==> src/rtl/display_sequencer.sv <==
// display_sequencer: title / play / end-fade / end-hold screen sequencer.
// Blends the game picture into the end frame over 2**FADE_SHIFT frames.
// Holds the end frame for at least HOLD_FRAMES frames before a restart is accepted.
// Optional feature: define END_BLINK_EN to blink the end frame while holding
// (16 frames on, 16 frames off).
module display_sequencer #(
    parameter int FADE_SHIFT  = 4,
    parameter int HOLD_FRAMES = 120
) (
    input  logic        i_clk,
    input  logic        i_rst_n,
    input  logic        i_frame_start,
    input  logic        i_start_btn,
    input  logic        i_game_over,
    input  logic        i_p1_win,
    input  logic [23:0] i_title_rgb,
    input  logic [23:0] i_game_rgb,
    input  logic [23:0] i_end_rgb,
    output logic        o_is_p1_win,
    output logic [1:0]  o_state,
    output logic        o_game_en,
    output logic [23:0] o_rgb
);

    localparam int FADE_N = 1 << FADE_SHIFT;
    // The fade counter is one bit wider than needed so that N-k is representable.
    localparam int KW     = FADE_SHIFT + 1;
    localparam int HW     = $clog2(HOLD_FRAMES + 1);
    // Wide enough for g*(N-k) + e*k without overflow.
    localparam int BW     = 8 + FADE_SHIFT + 1;

    localparam logic [KW-1:0] K_LAST   = KW'(FADE_N - 1);
    localparam logic [HW-1:0] HOLD_MAX = HW'(HOLD_FRAMES);

    typedef enum logic [1:0] {
        TITLE    = 2'd0,
        PLAY     = 2'd1,
        END_FADE = 2'd2,
        END_HOLD = 2'd3
    } state_t;

    state_t        state_r, state_nx;
    logic [KW-1:0] k_r, k_nx;
    logic [HW-1:0] hold_r, hold_nx;
    logic          win_r, win_nx;
    logic          game_en_r;
    logic [23:0]   rgb_r, rgb_nx;
`ifdef END_BLINK_EN
    logic [4:0]    blink_r, blink_nx;
`endif

    // Blend one 8-bit channel: (g*(N-k) + e*k) >> FADE_SHIFT, truncating.
    function automatic logic [7:0] fade_channel(input logic [7:0] g,
                                                 input logic [7:0] e,
                                                 input logic [KW-1:0] k);
        logic [BW-1:0] gw;
        logic [BW-1:0] ew;
        logic [BW-1:0] kw;
        logic [BW-1:0] nk;
        logic [BW-1:0] acc;
        gw  = BW'(g);
        ew  = BW'(e);
        kw  = BW'(k);
        nk  = BW'(FADE_N) - kw;
        acc = (gw * nk) + (ew * kw);
        return 8'(acc >> FADE_SHIFT);
    endfunction

    // Blend all three channels of a pixel.
    function automatic logic [23:0] fade_pixel(input logic [23:0] g,
                                               input logic [23:0] e,
                                               input logic [KW-1:0] k);
        return {fade_channel(g[23:16], e[23:16], k),
                fade_channel(g[15:8],  e[15:8],  k),
                fade_channel(g[7:0],   e[7:0],   k)};
    endfunction

    // State register and all registered outputs; synchronous active-low reset.
    always_ff @(posedge i_clk) begin
        if (!i_rst_n) begin
            state_r   <= TITLE;
            k_r       <= {KW{1'b0}};
            hold_r    <= {HW{1'b0}};
            win_r     <= 1'b0;
            game_en_r <= 1'b0;
            rgb_r     <= 24'h000000;
`ifdef END_BLINK_EN
            blink_r   <= 5'd0;
`endif
        end else begin
            state_r   <= state_nx;
            k_r       <= k_nx;
            hold_r    <= hold_nx;
            win_r     <= win_nx;
            game_en_r <= (state_nx == PLAY);
            rgb_r     <= rgb_nx;
`ifdef END_BLINK_EN
            blink_r   <= blink_nx;
`endif
        end
    end

    // Next-state logic plus fade, hold and blink counter updates.
    always_comb begin
        state_nx = state_r;
        k_nx     = k_r;
        hold_nx  = hold_r;
        win_nx   = win_r;
`ifdef END_BLINK_EN
        blink_nx = blink_r;
`endif
        case (state_r)
            TITLE: begin
                if (i_start_btn) begin
                    state_nx = PLAY;
                end else begin
                    state_nx = TITLE;
                end
            end
            PLAY: begin
                // Game-over wins over a coincident frame pulse: k starts at 0.
                if (i_game_over) begin
                    win_nx   = i_p1_win;
                    k_nx     = {KW{1'b0}};
                    state_nx = END_FADE;
                end else begin
                    state_nx = PLAY;
                end
            end
            END_FADE: begin
                if (i_frame_start) begin
                    if (k_r == K_LAST) begin
                        state_nx = END_HOLD;
                        hold_nx  = {HW{1'b0}};
`ifdef END_BLINK_EN
                        blink_nx = 5'd0;
`endif
                    end else begin
                        k_nx = k_r + {{(KW-1){1'b0}}, 1'b1};
                    end
                end else begin
                    state_nx = END_FADE;
                end
            end
            END_HOLD: begin
                if (i_frame_start) begin
                    if (hold_r != HOLD_MAX) begin
                        hold_nx = hold_r + {{(HW-1){1'b0}}, 1'b1};
                    end else begin
                        hold_nx = HOLD_MAX;
                    end
`ifdef END_BLINK_EN
                    blink_nx = blink_r + 5'd1;
`endif
                end else begin
                    hold_nx = hold_r;
                end
                if (i_start_btn && (hold_r == HOLD_MAX)) begin
                    state_nx = TITLE;
                end else begin
                    state_nx = END_HOLD;
                end
            end
            default: begin
                state_nx = TITLE;
            end
        endcase
    end

    // Pixel source for the state being entered, so o_rgb lines up with o_state.
    always_comb begin
        rgb_nx = 24'h000000;
        case (state_nx)
            TITLE:    rgb_nx = i_title_rgb;
            PLAY:     rgb_nx = i_game_rgb;
            END_FADE: rgb_nx = fade_pixel(i_game_rgb, i_end_rgb, k_nx);
            END_HOLD: begin
`ifdef END_BLINK_EN
                if (blink_nx[4]) begin
                    rgb_nx = 24'h000000;
                end else begin
                    rgb_nx = i_end_rgb;
                end
`else
                rgb_nx = i_end_rgb;
`endif
            end
            default:  rgb_nx = 24'h000000;
        endcase
    end

    assign o_state     = state_r;
    assign o_game_en   = game_en_r;
    assign o_is_p1_win = win_r;
    assign o_rgb       = rgb_r;

endmodule

==> config.mk <==
export PLATFORM = asap7
export DESIGN_NAME = display_sequencer
export DESIGN_NICKNAME = d
export VERILOG_FILES = /design/src/rtl/display_sequencer.sv
export SDC_FILE = /design/constraint.sdc
export NUM_CORES = 1
export LEC_CHECK = 0
export ABC_AREA = 1
export BUFFER_PORTS_ARGS = -buffer_cell BUFx2_ASAP7_75t_R
export CORE_AREA = 1.5 1.5 22.8 18.8
export CORNER = WC
export CTS_CLUSTER_DIAMETER = 40
export DETAILED_ROUTE_END_ITERATION = 10
export DIE_AREA = 0 0 24.3 20.3
export SYNTH_ARGS = -nofsm -noshare
export SYNTH_HDL_FRONTEND = slang
export SYNTH_SLANG_ARGS = --single-unit
==> constraint.sdc <==
# times in ps, capacitances in fF
create_clock -name i_clk -period 1940 [get_ports i_clk]
set_input_delay 0 -clock i_clk [delete_from_list [all_inputs] [get_ports i_clk]]
set_output_delay 0 -clock i_clk [all_outputs]
set_load 10 [all_outputs]
# == Word level (Yosys, flattened, before mapping) ==
# Cells that the tools add are included.
# classes
muxes,16
mul,6
eq_ne,12
n_reduce_logical,6
n_addsub,6
# ops
op,n
case mux 24 bit (4 select lines),1
adder 12 bit,3
multiplier 8 x 5 -> 12 bit,3
two-way mux 7 bit,4
multiplier 8 x 13 -> 12 bit,2
two-way mux 5 bit,3
case mux 7 bit (2 select lines),1
multiplier 9 x 6 -> 12 bit,1
case mux 5 bit (2 select lines),1
equality test 2 bit (second input constant),4
two-way mux 2 bit,4
case mux 2 bit (4 select lines),1
adder 7 x 1 -> 7 bit (second input constant),1
equality test 7 bit (second input constant),1
inequality test 7 bit (second input constant),1
inequality test 2 bit (second input constant),3
subtractor 5 x 5 -> 6 bit (first input constant),1
adder 5 x 1 -> 5 bit (second input constant),1
equality test 5 x 4 -> 1 bit (second input constant),1
equality test 2 x 1 -> 1 bit (second input constant),2
zero test 2 bit,2
AND reduction 4 bit,1
AND reduction 2 bit,1
nonzero test 2 bit,1
2 further kinds,2
# word_totals
word_cells,52
in_bits,78
output_inout_bits,28
reg_bits,40

# == Longest topological paths before layout ==
# Gate-level depths: netlist (run 1).
# logic_depth
word_depth,8
mapped_depth,36
ltp_nobuf,32

# == Least setup slack after synthesis (run 1) ==
# Ideal clock, no wire load.
# synth_timing
path_kind,reg2reg
from,reg state_r[1] (netlist: o_state[1])
to,reg rgb_r[15] (netlist: o_rgb[15])
setup_time_ps,29.9
required_time_ps,1910.1
setup_slack_ps,487.3
n_path_buf,5
t_arrival_ps,1422.9
path_stages_with_launch,37
period_less_slack_ps,1452.7
path_cell_list,DFFHQNx1 > BUFx12f > INVx6 > NAND2x2 > OAI21x1 > NOR2x1 > OAI21x1 > BUFx4f > INVx3 > NAND2x1 > NAND2x1 > BUFx2 > BUFx2 > BUFx2 > AND2x2 > FAx1 > INVx1 > XOR2x2 > XOR2x2 > FAx1 > INVx1 > FAx1 > INVx1 > FAx1 > INVx1 > FAx1 > INVx1 > FAx1 > INVx1 > AO221x1 > AND3x1 > AOI211x1 > XNOR2x2 > XOR2x2 > OR2x2 > NAND2x1 > AOI21x1
# synth_between
elab_chain_cells,6
word_cells_on_any_way,17
cone_classes,add/sub (2); mul (2); eq/ne (6); mux (5); reduce/logical (2)
# synth_lines
item,line_no,rtl
from (decl),42,"state_t state_r, state_nx;"
from (signal assigned),91,state_r <= state_nx;
equality test 2 bit or equality test 2 x 1 -> 1 bit (tied branches),112,case (state_r)
case mux 5 bit (2 select lines),112,
subtractor 5 x 5 -> 6 bit,64,nk = BW'(FADE_N) - kw;
multiplier 8 x 13 -> 12 bit,65,acc = (gw * nk) + (ew * kw);
adder 12 bit,65,
case mux 24 bit (4 select lines) (*),173,case (state_nx)
to (signal assigned),96,rgb_r <= rgb_nx;
to (decl),47,"logic [23:0] rgb_r, rgb_nx;"
# Mark *: on every way between the ends. The rest lies on a longest branch, timed or not.
# A chain may end at the register's enable or synchronous reset.

# == Final worst setup path (run 1) ==
# layout_timing
from,reg state_r[1] (netlist: o_state[1])
to,reg rgb_r[23] (netlist: o_rgb[23])
# Same word-level chain as after synthesis.

==> summary.md, run 1 <==
| Metric | Value |
|---|---|
| Mapped Cells | `between 1000 and 1500` |
| M2 wire length | `approximately 1600 µm` |
| Ports | `roughly 110` |
| Worst R2R Start | `o_state[1]$_SDFF_PN0_` |
| R2R setup slack | `321 ps` |
| FMAX | `0.617 GHz` |
| Post-synthesis sequential area ratio | `7.24%` |
| Area post-placement | `168 µm²` |
| Final period utilization | `between 80% and 90%` |
| Area taken by multi-input logic gates | `between 100 and 150 µm²` |
| IO buf count | `105` |
| Tightest Pin Transition | `around 250 ps` |
| Initial Utilization | `44.5%` |
| Pin count of the biggest net entering global routing | `38` |
| PwrDens | `~1400 nW/µm²` |
| Critical Path Max Stage Delay | `152 ps` |
| Wirelength per Cell | `2.23 µm` |
| Post-CTS resize count | `0` |
| Drt total wl | `3810 µm` |
| CP most frequent cell | `FAx1` |
| DR DRC count | `0` |
| Critical path depth in cells | `29` |
| Die W | `24.3 µm` |
| P_leak | `2090 nW` |
| DR pass1 iterations | `4` |
| Grt ovf | `0` |
| HP Class | `input pin to flop` |
| Layout area overhead | `6.57%` |
| Type of origin of the critical path | `flop` |
| Area share of fa/ha/maj cells after synthesis | `20.4%` |
| Worst Path Buf+Inv | `8` |
| Final ANT Viol Nets | `0` |
| Final Hold Viols | `0` |
| Layout net count | `1816` |
| Clock tree buffer depth | `2` |
| Vias | `11800` |
| Nature of the critical path endpoint | `flop` |
| Core Region | `approximately 360 µm²` |
| DP HPWL | `3160 µm` |
| Htree depth | `2` |
| Pins Over Slew Limit | `0` |
| Async set-reset flop share out of synthesis | `0%` |
| Top_reg_cell synth | `DFFHQNx1` |
| Clk pin slew, worst setup/hold paths | `29 ps` |
| R2R cell count | `29` |
| CTS tree | `done` |
| Reg-to-Reg End | `o_rgb[23]$_SDFF_PN0_` |
| FF+latch count, synth | `40` |
| Setup_tns | `0 ps` |
| Yosys cell types | `46` |
| Worst setup startpoint | `o_state[1]$_SDFF_PN0_` |
| CP required | `between 1500 and 2000 ps` |
| CTS root buffer | `BUFx8` |
| Peak supply drop | `879 µV` |
| Worst-path fanout max | `28` |
| Mean Syn Cell Area | `0.107 µm²` |
| Commonest non-fill, non-tap cell in the layout | `INVx1` |
| Hold buffer count at cts | `30` |
| Vias in the first global route | `11100` |
| CTS Buf Count | `5` |
| Status | `complete, no violations` |
| Initial DRC count | `roughly 230` |
| Register area | `11.7 µm²` |
| Via-to-Cell Ratio | `6.89` |
| Setup bufs post-CTS | `0` |
| Critical hold path startpoint | `i_end_rgb[17]` |
| Share of cells above drive strength 1 | `between 30% and 40%` |
| Final non-filler cell area | `172 µm²` |
| Cell family with most CP delay | `buffers and inverters` |
| Row count | `63` |
| Mapped cell area | `161 µm²` |
| Post-synthesis xor/xnor area fraction | `between 10% and 20%` |
| M3 routed WL | `1760 µm` |
| First-pass GRT wire length | `5930 µm` |
| Clk Latency, worst-skew pair | `73 ps` |
| Max Used Layer | `M5` |
| WL M4 | `367 µm` |
| Simple-Gate Fraction of Synth Area | `between 20 and 30%` |
| RePlAce Congestion | `~0.60` |
| # clock sinks | `40` |
| Setup CP Type | `flop to flop` |
| Warning count from the yosys run | `1` |
| Diodes inserted | `0` |
| Final min period | `1619 ps` |
| Final Setup Violations | `0` |
| CP endpoint | `o_rgb[23]$_SDFF_PN0_` |
| Largest family of logic cells by synthesized area | `simple AND/OR/NAND/NOR gates` |
| Unrepaired setup endpoints after global routing | `false` |
| Syn_nets | `~1700` |
| Die ar. | `~490 µm²` |
| CP arrival | `1670 ps` |
| Gr usage total | `approximately a tenth` |
| CP max stage cell | `DFFHQNx1` |
| Rel. slew slack | `23.4%` |
| Max Cap Viol | `0` |
| Compound-Gate Fraction of Synth Area | `15.5%` |
| Die Y | `20.3 µm` |
| Clock Skews | `4.50 ps` |
| Fillers | `approximately 2000` |
| Commonest non-fill, non-tap cells in the layout | `INVx1, NOR2x1, FAx1, BUFx2, XOR2x2` |
[registers in the layout, summed over array words and instances (netlist names)]
| signal | flops |
|---|---|
| o_is_p1_win | 1 |
| o_state | 2 |
| o_rgb | 24 |
| o_game_en | 1 |
| hold_r | 7 |
| k_r | 5 |
[worst register-to-register path, delay by kind of cell (launching register included)]
family / cells / stage delay [ps]
buffers and inverters: 8 / 402
adders and majority gates: 5 / 384
and+or+nand+nor: 8 / 349
AOI/OAI and AO/OA: 6 / 189
DFF: 1 / 152
xor gates and xnor gates: 2 / 123
[cell usage after synthesis, types with 4 or more instances]
cell | number | share of area, %
XNOR2x2 | 23 | 2.3
OA21x2 | 33 | 2.1
NAND2x1 | 92 | 5.0
AO32x1 | 20 | 1.4
NAND2x2 | 4 | 0.36
AO21x1 | 42 | 2.3
AO22x1 | 16 | 1.3
MAJx2 | 11 | 0.90
OAI21x1 | 36 | 2.6
OAI22x1 | 4 | 0.36
NOR2x2 | 5 | 0.45
INVx2 | 5 | 0.18
NOR2x1 | 204 | 11
AO221x1 | 5 | 0.45
FAx1 | 154 | 20
AOI22x1 | 11 | 1.0
XOR2x2 | 135 | 13
AOI21x1 | 39 | 2.8
AND2x2 | 100 | 5.4
OA211x2 | 4 | 0.29
BUFx2 | 67 | 3.0
AND3x1 | 26 | 1.4
INVx1 | 361 | 9.8
NAND3x1 | 13 | 1.3
DFFHQNx1 | 40 | 7.2
OR3x1 | 15 | 0.81
[metrics by stage]
step,cells,hold WS [ps],power [mW],setup slack [ps],utilization [%]
5_1_grt,1711,0.277,0.247,255,47.4
6_report,1711,1.60,0.236,321,47.4
3_3_place_gp,1672,48.7,0.215,361,46.4
3_5_place_dp,1672,49.2,0.216,343,46.4
4_1_cts,1710,0.140,0.237,339,47.4
2_1_floorplan,1498,15.0,0.195,487,-
[logic make-up (layout without fill, tap and decap cells)]
logic type / after synthesis / after routing
and+or+nand+nor: 475 / 475
AOI/OAI and AO/OA: 217 / 217
buffers and inverters: 442 / 529
DFF: 40 / 40
adders and majority gates: 165 / 165
xor gates and xnor gates: 159 / 159
[routing by layer]
metal | vias up | GRT usage [%]
M1 | 4317 | -
M2 | 6722 | 24.4
M3 | 664 | 18.2
M4 | 92 | 1.38
M5 | 0 | 1.92
M6 | 0 | 0
M7 | - | 0
[worst min-delay path by stage]
stage | endpoint | slack (ps) | cells past startpoint
after detailed placement | o_rgb[15]$_SDFF_PN0_ | 49 | 3
after global routing | o_is_p1_win$_SDFFE_PN0P_ | 0.3 | 3
after global placement | o_rgb[15]$_SDFF_PN0_ | 49 | 3
final | o_rgb[17]$_SDFF_PN0_ | 2 | 3
after floorplan | o_rgb[15]$_SDFF_PN0_ | 15 | 2
after CTS | o_rgb[20]$_SDFF_PN0_ | 0.1 | 3
[cell type report]
type	count	area share, %
flip-flops and latches	40	6.80
inverters	369	9.57
clock inverters	2	0.110
repair buffers	152	6.49
clock buffers	6	0.765
well taps	126	2.14
multi-input cells	1016	74.1
[report_power, final]
| part | internal [mW] | switching [mW] |
|---|---|---|
| logic | 0.0798 | 0.107 |
| clock network | 0.0114 | 0.00866 |
| registers | 0.0251 | 0.00172 |
Note: power is estimated with default switching activity, not from simulation.
==> run 2, diff against run 1 <==
==> config.mk (replaced) <==
export PLATFORM = asap7
export DESIGN_NAME = display_sequencer
export DESIGN_NICKNAME = d
export VERILOG_FILES = /design/src/rtl/display_sequencer.sv
export SDC_FILE = /design/constraint.sdc
export NUM_CORES = 1
export LEC_CHECK = 0
export ABC_AREA = 0
export BUFFER_PORTS_ARGS = -buffer_cell BUFx2_ASAP7_75t_R
export CORE_AREA = 1.5 1.5 22.7 18.7
export CORNER = WC
export CTS_CLUSTER_DIAMETER = 40
export DETAILED_ROUTE_END_ITERATION = 10
export DIE_AREA = 0 0 24.2 20.2
export SYNTH_ARGS = -nofsm -noshare
export SYNTH_HDL_FRONTEND = slang
export SYNTH_SLANG_ARGS = --single-unit
==> constraint.sdc (replaced) <==
# times in ps, capacitances in fF
create_clock -name i_clk -period 1581 [get_ports i_clk]
set_input_delay 0 -clock i_clk [delete_from_list [all_inputs] [get_ports i_clk]]
set_output_delay 0 -clock i_clk [all_outputs]
set_load 10 [all_outputs]
==> summary.md, run 2 <==
| Metric | Value |
|---|---|
| Status | `complete, no violations` |
| Count leader, synth | `INVx1` |
| CP arrival | `1611 ps (-59 ps)` |
| # clock sinks | `40 (unchanged)` |
| Initial DRC count | `290 (+28%)` |
| DR DRC count | `0 (unchanged)` |
| Vias | `12600 (+6.4%)` |
| DP HPWL | `3290 µm (+4.1%)` |
| Mean Syn Cell Area | `0.110 µm² (+2.6%)` |
| CTS tree | `done` |
| Commonest non-fill, non-tap cells in the layout | `INVx1, BUFx2, AND2x2, FAx1, XNOR2x2` |
| Final period utilization | `97.2% (+14 points)` |
| PwrDens | `1510 nW/µm² (+9.9%)` |
| R2R setup slack | `44 ps (-277 ps)` |
| Initial Utilization | `44.3% (-0.16 points)` |
| Worst R2R Start | `o_state[0]$_SDFF_PN0_` |
| Type of origin of the critical path | `flop` |
| Post-layout util | `47.8% (+0.39 points)` |
| Final Setup Violations | `0 (unchanged)` |
| Drt total wl | `4210 µm (+10%)` |
| Mapped Cells | `1448 (-3.3%)` |
| Die Y | `20.2 µm (-0.49%)` |
| Peak supply drop | `776 µV (-12%)` |
| R2R cell count | `26 (-10%)` |
| Post-synthesis sequential area ratio | `7.31% (+0.063 points)` |
| Post-synth top area share | `19.7% (+0.17 points)` |
| Max Cap Viol | `0 (unchanged)` |
| FMAX | `0.651 GHz (+5.4%)` |
| Smallest hold slack | `6.53 ps (+4.93 ps)` |
| DR pass1 iterations | `5 (+1)` |
| Syn_nets | `1680 (-2.9%)` |
| Pins Over Slew Limit | `0 (unchanged)` |
| CTS Buf Count | `5 (unchanged)` |
| Clock Skews | `6.38 ps (+1.88 ps)` |
| HP Class | `input pin to flop` |
| Fillers | `1974 (-2.5%)` |
| Tightest Pin Transition | `187 ps (-58.0 ps)` |
| Setup CP Type | `flop to flop` |
| Hold path depth | `3 (unchanged)` |
| Top_reg_cell synth | `DFFHQNx1` |
| Yosys cell types | `45 (-2.2%)` |
| Pin count of the biggest net entering global routing | `44 (+16%)` |
| Layout area overhead | `7.83%` |
| Core Region | `360 µm² (-0.51%)` |
| Grt ovf | `0 (unchanged)` |
| Dominant cell type by area after synthesis | `FAx1` |
| Top cells by count, synth | `INVx1, AND2x2, FAx1, XNOR2x2, BUFx2` |
| Final ANT Viol Nets | `0 (unchanged)` |
| Row count | `63 (unchanged)` |
| Worst-path fanout max | `18 (-36%)` |
| RePlAce Congestion | `0.595 (-0.34%)` |
| Reg-to-Reg End | `o_rgb[15]$_SDFF_PN0_` |
| Vias in the first global route | `11800 (+6.7%)` |
| Clk pin slew, worst setup/hold paths | `45 ps (+16 ps)` |
| IO buf count | `105 (unchanged)` |
| Gr usage total | `10.4% (+0.94 points)` |
| Die W | `24.2 µm (-0.41%)` |
| Clk Latency, worst-skew pair | `93 ps (+20 ps)` |
| Final Hold Viols | `0 (unchanged)` |
| Layout net count | `1793 (-1.3%)` |
| Die ar. | `489 µm² (-0.90%)` |
| Unrepaired setup endpoints after global routing | `true` |
| Clock tree buffer depth | `2 (unchanged)` |
| CTS root buffer | `BUFx4` |
| Critical hold path startpoint | `i_end_rgb[10]` |
| Commonest non-fill, non-tap cell in the layout | `INVx1` |
| Mapped cell area | `160 µm² (-0.86%)` |
| Max FFs per register | `24 (unchanged)` |
| Diodes inserted | `0 (unchanged)` |
| FF+latch count, synth | `40 (unchanged)` |
| Wirelength per Cell | `2.49 µm (+12%)` |
| Area contributors post-synth | `FAx1, XNOR2x2, AND2x2, INVx1, DFFHQNx1` |
| Setup_tns | `0 ps (unchanged)` |
| Share of cells above drive strength 1 | `44.0% (+13 points)` |
| Via-to-Cell Ratio | `7.43 (+7.9%)` |
| Async set-reset flop share out of synthesis | `0% (unchanged)` |
| P_leak | `2250 nW (+7.7%)` |
| Htree depth | `2 (unchanged)` |
| Rel. slew slack | `41.5% (+18 points)` |
| First-pass GRT wire length | `6440 µm (+8.5%)` |
| Hold EP | `o_rgb[10]$_SDFF_PN0_` |
| Nature of the critical path endpoint | `flop` |
| Ports | `106 (unchanged)` |
| CP required | `1655 ps (-336 ps)` |
| Warning count from the yosys run | `1 (unchanged)` |
| Final min period | `1537 ps (-82.4 ps)` |
## run 2: changes by cell type after synthesis, moves of 67 or more
cell	before	now
AND2x2	100	172
XOR2x2	135	29
NOR2x1	204	29
XNOR2x2	23	130
AND3x1	26	93
INVx1	361	293
## run 2: worst max path at each step
stage / from / end / slack (ps) / cells after the start
2_1_floorplan: o_state[0]$_SDFF_PN0_ / o_rgb[15]$_SDFF_PN0_ / 0.03 / 32
3_3_place_gp: o_state[0]$_SDFF_PN0_ / o_rgb[15]$_SDFF_PN0_ / 24 / 30
3_5_place_dp: o_state[0]$_SDFF_PN0_ / o_rgb[15]$_SDFF_PN0_ / 5 / 30
4_1_cts: o_state[0]$_SDFF_PN0_ / o_rgb[15]$_SDFF_PN0_ / 2 / 30
5_1_grt: o_state[0]$_SDFF_PN0_ / o_rgb[15]$_SDFF_PN0_ / -7 / 28
6_report: o_state[0]$_SDFF_PN0_ / o_rgb[15]$_SDFF_PN0_ / 44 / 26
## run 2: critical path: stages (launching register included)
cell and delay [ps]:
DFFHQNx1 118, INVx8 22, OR5x2 107, OR4x1 77, NAND3x1 46, AND4x2 61, OR2x2 33, BUFx3 55
AND2x2 50, FAx1 64, INVx1 30, FAx1 68, INVx1 28, FAx1 67, INVx1 31, FAx1 64
INVx1 28, FAx1 144, MAJx2 83, MAJx2 46, MAJx2 43, XNOR2x2 44, XNOR2x2 53, XNOR2x2 46
XNOR2x1 35, XNOR2x1 37, AO22x2 32
## run 2: layout make-up
type | count | area (µm²) | area share (%)
multi-input cells | 1006 | 127 | 73.8
repair buffers | 213 | 15.8 | 9.20
inverters | 295 | 13.0 | 7.58
flip-flops and latches | 40 | 11.7 | 6.78
well taps | 126 | 3.67 | 2.13
clock buffers | 6 | 0.627 | 0.364
clock inverters | 2 | 0.175 | 0.102
## run 2: routing by layer
metal | wire length [µm] | up-vias | track usage [%]
M3 | 1990 | 810 | 20.3
M6 | 0 | 0 | 0
M4 | 469 | 102 | 2.31
M1 | - | 4474 | -
M5 | 128 | 2 | 2.26
M7 | 0 | - | 0
M2 | 1620 | 7162 | 25.5
## run 2: kinds of logic (layout without fill, tap and decap cells)
family,Yosys count,in the layout,share of synthesized area (%)
compound gates,219,219,15.8
flops,40,40,7.31
buf+inv,402,516,13.2
fa+ha+maj,200,200,23.5
xor+xnor,164,164,16.5
simple gates,423,423,23.7
## run 2: stage by stage
stage | power, mW | setup WS [ps] | instance area (µm²) | cells
after floorplan | 0.216 | 0.0340 | 160 | 1448
after global placement | 0.240 | 23.6 | 167 | 1621
after detailed placement | 0.241 | 5.27 | 167 | 1621
after CTS | 0.260 | 2.32 | 171 | 1670
after global routing | 0.272 | -6.83 | 172 | 1688
final | 0.260 | 43.9 | 172 | 1688
## run 2: report_power, final
group / switching, mW / internal (mW)
sequential: 0.00135 / 0.0305
combinational: 0.110 / 0.100
clock: 0.0106 / 0.00595
## run 2: timing repair
item,CTS,global route
setup buffers,0,17
pin swaps,0,25
hold endpoints to repair,22,1
hold buffers,41,1
gates resized for setup,1,8
endpoints found under the setup margin,1,2
==> run 3, diff against run 2 <==
==> config.mk (replaced) <==
export PLATFORM = asap7
export DESIGN_NAME = display_sequencer
export DESIGN_NICKNAME = d
export VERILOG_FILES = /design/src/rtl/display_sequencer.sv
export SDC_FILE = /design/constraint.sdc
export NUM_CORES = 1
export LEC_CHECK = 0
export ABC_AREA = 1
export BUFFER_PORTS_ARGS = -buffer_cell BUFx2_ASAP7_75t_R
export CORE_AREA = 1.5 1.5 22.8 18.8
export CORNER = WC
export CTS_CLUSTER_DIAMETER = 40
export DETAILED_ROUTE_END_ITERATION = 10
export DIE_AREA = 0 0 24.3 20.3
export MAX_ROUTING_LAYER = M5
export SYNTH_ARGS = -nofsm -noshare
export SYNTH_HDL_FRONTEND = slang
export SYNTH_SLANG_ARGS = --single-unit
==> summary.md, run 3 (synthesis gave the netlist of run 1 again) <==
| Metric | Value |
|---|---|
| Post-layout util | `47.5% (-0.31 points)` |
| Row count | `63 (unchanged)` |
| Final ANT Viol Nets | `0 (unchanged)` |
| Setup bufs post-CTS | `0 (unchanged)` |
| Status | `complete, no violations` |
| Clk Latency, worst-skew pair | `73 ps (-21 ps)` |
| CTS tree | `done` |
| Grt ovf | `0 (unchanged)` |
| IO buf count | `105 (unchanged)` |
| CP max stage cell | `DFFHQNx2` |
| # clock sinks | `40 (unchanged)` |
| Via-to-Cell Ratio | `6.91 (-7.0%)` |
| Ports | `106 (unchanged)` |
| Initial DRC count | `246 (-15%)` |
| Layout area overhead | `6.75%` |
| First-pass GRT wire length | `6000 µm (-6.8%)` |
| RePlAce Congestion | `0.656 (+10%)` |
| Htree depth | `2 (unchanged)` |
| Reg-to-Reg End | `o_rgb[23]$_SDFF_PN0_` |
| Clock Skews | `3.67 ps (-2.70 ps)` |
| Pins Over Slew Limit | `0 (unchanged)` |
| Final non-filler cell area | `172 µm² (-0.14%)` |
| Smallest hold slack | `1.27 ps (-5.26 ps)` |
| Final period utilization | `94.2% (-3.0 points)` |
| Nature of the critical path endpoint | `flop` |
| DR pass1 iterations | `4 (-1)` |
| Max Cap Viol | `0 (unchanged)` |
| HP Class | `input pin to flop` |
| CP arrival | `1539 ps (-72 ps)` |
| Final min period | `1490 ps (-47.2 ps)` |
| PwrDens | `1660 nW/µm² (+9.7%)` |
| P_leak | `2100 nW (-6.6%)` |
| Post-Place Setup Slack | `52.0 ps (+46.7 ps)` |
| DR DRC count | `0 (unchanged)` |
| Pin count of the biggest net entering global routing | `38 (-14%)` |
| Type of origin of the critical path | `flop` |
| CTS root buffer | `BUFx8` |
| Drt total wl | `3840 µm (-8.8%)` |
| Die ar. | `493 µm² (+0.91%)` |
| Share of cells above drive strength 1 | `31.4% (-13 points)` |
| Worst R2R Start | `o_state[1]$_SDFF_PN0_` |
| Clock tree buffer depth | `2 (unchanged)` |
| Gr usage total | `12.4% (+2.0 points)` |
| Clk pin slew, worst setup/hold paths | `29 ps (-16 ps)` |
| CP most frequent cell | `INVx1` |
| Rel. slew slack | `26.6% (-15 points)` |
| Unrepaired setup endpoints after global routing | `false` |
| FMAX | `0.671 GHz (+3.2%)` |
| Initial Utilization | `44.5% (+0.16 points)` |
| Core Region | `362 µm² (+0.51%)` |
| Vias | `11900 (-5.5%)` |
| Layout net count | `1822 (+1.6%)` |
| CTS Buf Count | `5 (unchanged)` |
| Setup_tns | `0 ps (unchanged)` |
| Final Hold Viols | `0 (unchanged)` |
| Critical Path Max Stage Delay | `137 ps (-7 ps)` |
| Worst-path fanout max | `15 (-3)` |
| Die W | `24.3 µm (+0.41%)` |
| Commonest non-fill, non-tap cells in the layout | `INVx1, NOR2x1, FAx1, BUFx2, XOR2x2` |
| Area post-placement | `168 µm² (+0.92%)` |
| CP required | `1630 ps (-25 ps)` |
| R2R cell count | `29 (+12%)` |
| Vias in the first global route | `11200 (-5.0%)` |
| Worst setup startpoint | `o_state[1]$_SDFF_PN0_` |
| Max FFs per register | `24 (unchanged)` |
| Final setup margin | `91.2 ps (+47.2 ps)` |
| Wirelength per Cell | `2.24 µm (-10%)` |
| Tightest Pin Transition | `235 ps (+47.7 ps)` |
| Setup CP Type | `flop to flop` |
| DP HPWL | `3190 µm (-3.1%)` |
| R2R setup slack | `91 ps (+47 ps)` |
| Diodes inserted | `0 (unchanged)` |
| Commonest non-fill, non-tap cell in the layout | `INVx1` |
| CP endpoint | `o_rgb[23]$_SDFF_PN0_` |
| Die Y | `20.3 µm (+0.50%)` |
| Final Setup Violations | `0 (unchanged)` |
| Peak supply drop | `833 µV (+7.3%)` |
## run 3: changes by cell type in the layout (fill, tap and decap cells not counted), moves of 44 or more
cell | before | now
AND2x2 | 171 | 100
AND3x1 | 93 | 26
BUFx2 | 202 | 152
INVx1 | 293 | 361
NAND2x1 | 48 | 92
NOR2x1 | 29 | 204
XNOR2x2 | 130 | 23
XOR2x2 | 29 | 135
## run 3: worst max-delay path, delay by kind of cell, from the launching register on
family	cells	cell delay [ps]
AO/OA/AOI/OAI	8	290
XOR/XNOR	3	180
adder cells (fa/ha/maj)	3	250
buffers and inverters	7	317
flip-flops	1	137
AND/OR/NAND/NOR	8	280
## run 3: worst min-delay path by stage
stage	startpoint	endpoint	slack (ps)	cells after the start
CTS	i_end_rgb[1]	o_rgb[1]$_SDFF_PN0_	0.3	4
floorplan	i_title_rgb[15]	o_rgb[15]$_SDFF_PN0_	15	2
global placement	i_title_rgb[15]	o_rgb[15]$_SDFF_PN0_	46	3
finish	i_end_rgb[17]	o_rgb[17]$_SDFF_PN0_	1	3
detailed placement	i_title_rgb[15]	o_rgb[15]$_SDFF_PN0_	46	3
global route	i_end_rgb[17]	o_rgb[17]$_SDFF_PN0_	1	3
## run 3: stage by stage
| stage | std cells | power (mW) |
|---|---|---|
| 2_1_floorplan | 1498 | 0.238 |
| 3_3_place_gp | 1678 | 0.263 |
| 3_5_place_dp | 1678 | 0.265 |
| 4_1_cts | 1717 | 0.287 |
| 5_1_grt | 1717 | 0.298 |
| 6_report | 1717 | 0.285 |
## run 3: per-layer routing
| layer | part of all wire, % | wire, µm | global-route usage (%) | vias up |
|---|---|---|---|---|
| M7 | 0 | 0 | - | - |
| M1 | - | - | - | 4328 |
| M3 | 47 | 1800 | 18.8 | 677 |
| M4 | 8.5 | 326 | 1.44 | 89 |
| M5 | 3.1 | 119 | 1.87 | 0 |
| M6 | 0 | 0 | - | 0 |
| M2 | 41 | 1590 | 24.2 | 6772 |
## run 3: layout make-up
class / count / area, µm²
repair buffers: 158 / 11.7
well taps: 126 / 3.67
multi-input cells: 1016 / 127
clock buffers: 6 / 0.991
clock inverters: 2 / 0.175
fillers: 2039 / 190
inverters: 369 / 16.4
flip-flops and latches: 40 / 11.7
## run 3: where the power goes
| group | total, mW | switching (mW) | internal (mW) |
|---|---|---|---|
| logic | 0.232 | 0.132 | 0.0982 |
| clock network | 0.0202 | 0.0103 | 0.00988 |
| registers | 0.0331 | 0.00210 | 0.0309 |
## run 3: repair_timing
item,CTS,global route
resized for setup,0,3
hold buffers,31,0
endpoints found under the hold margin,23,0
endpoints found under the setup margin,0,4
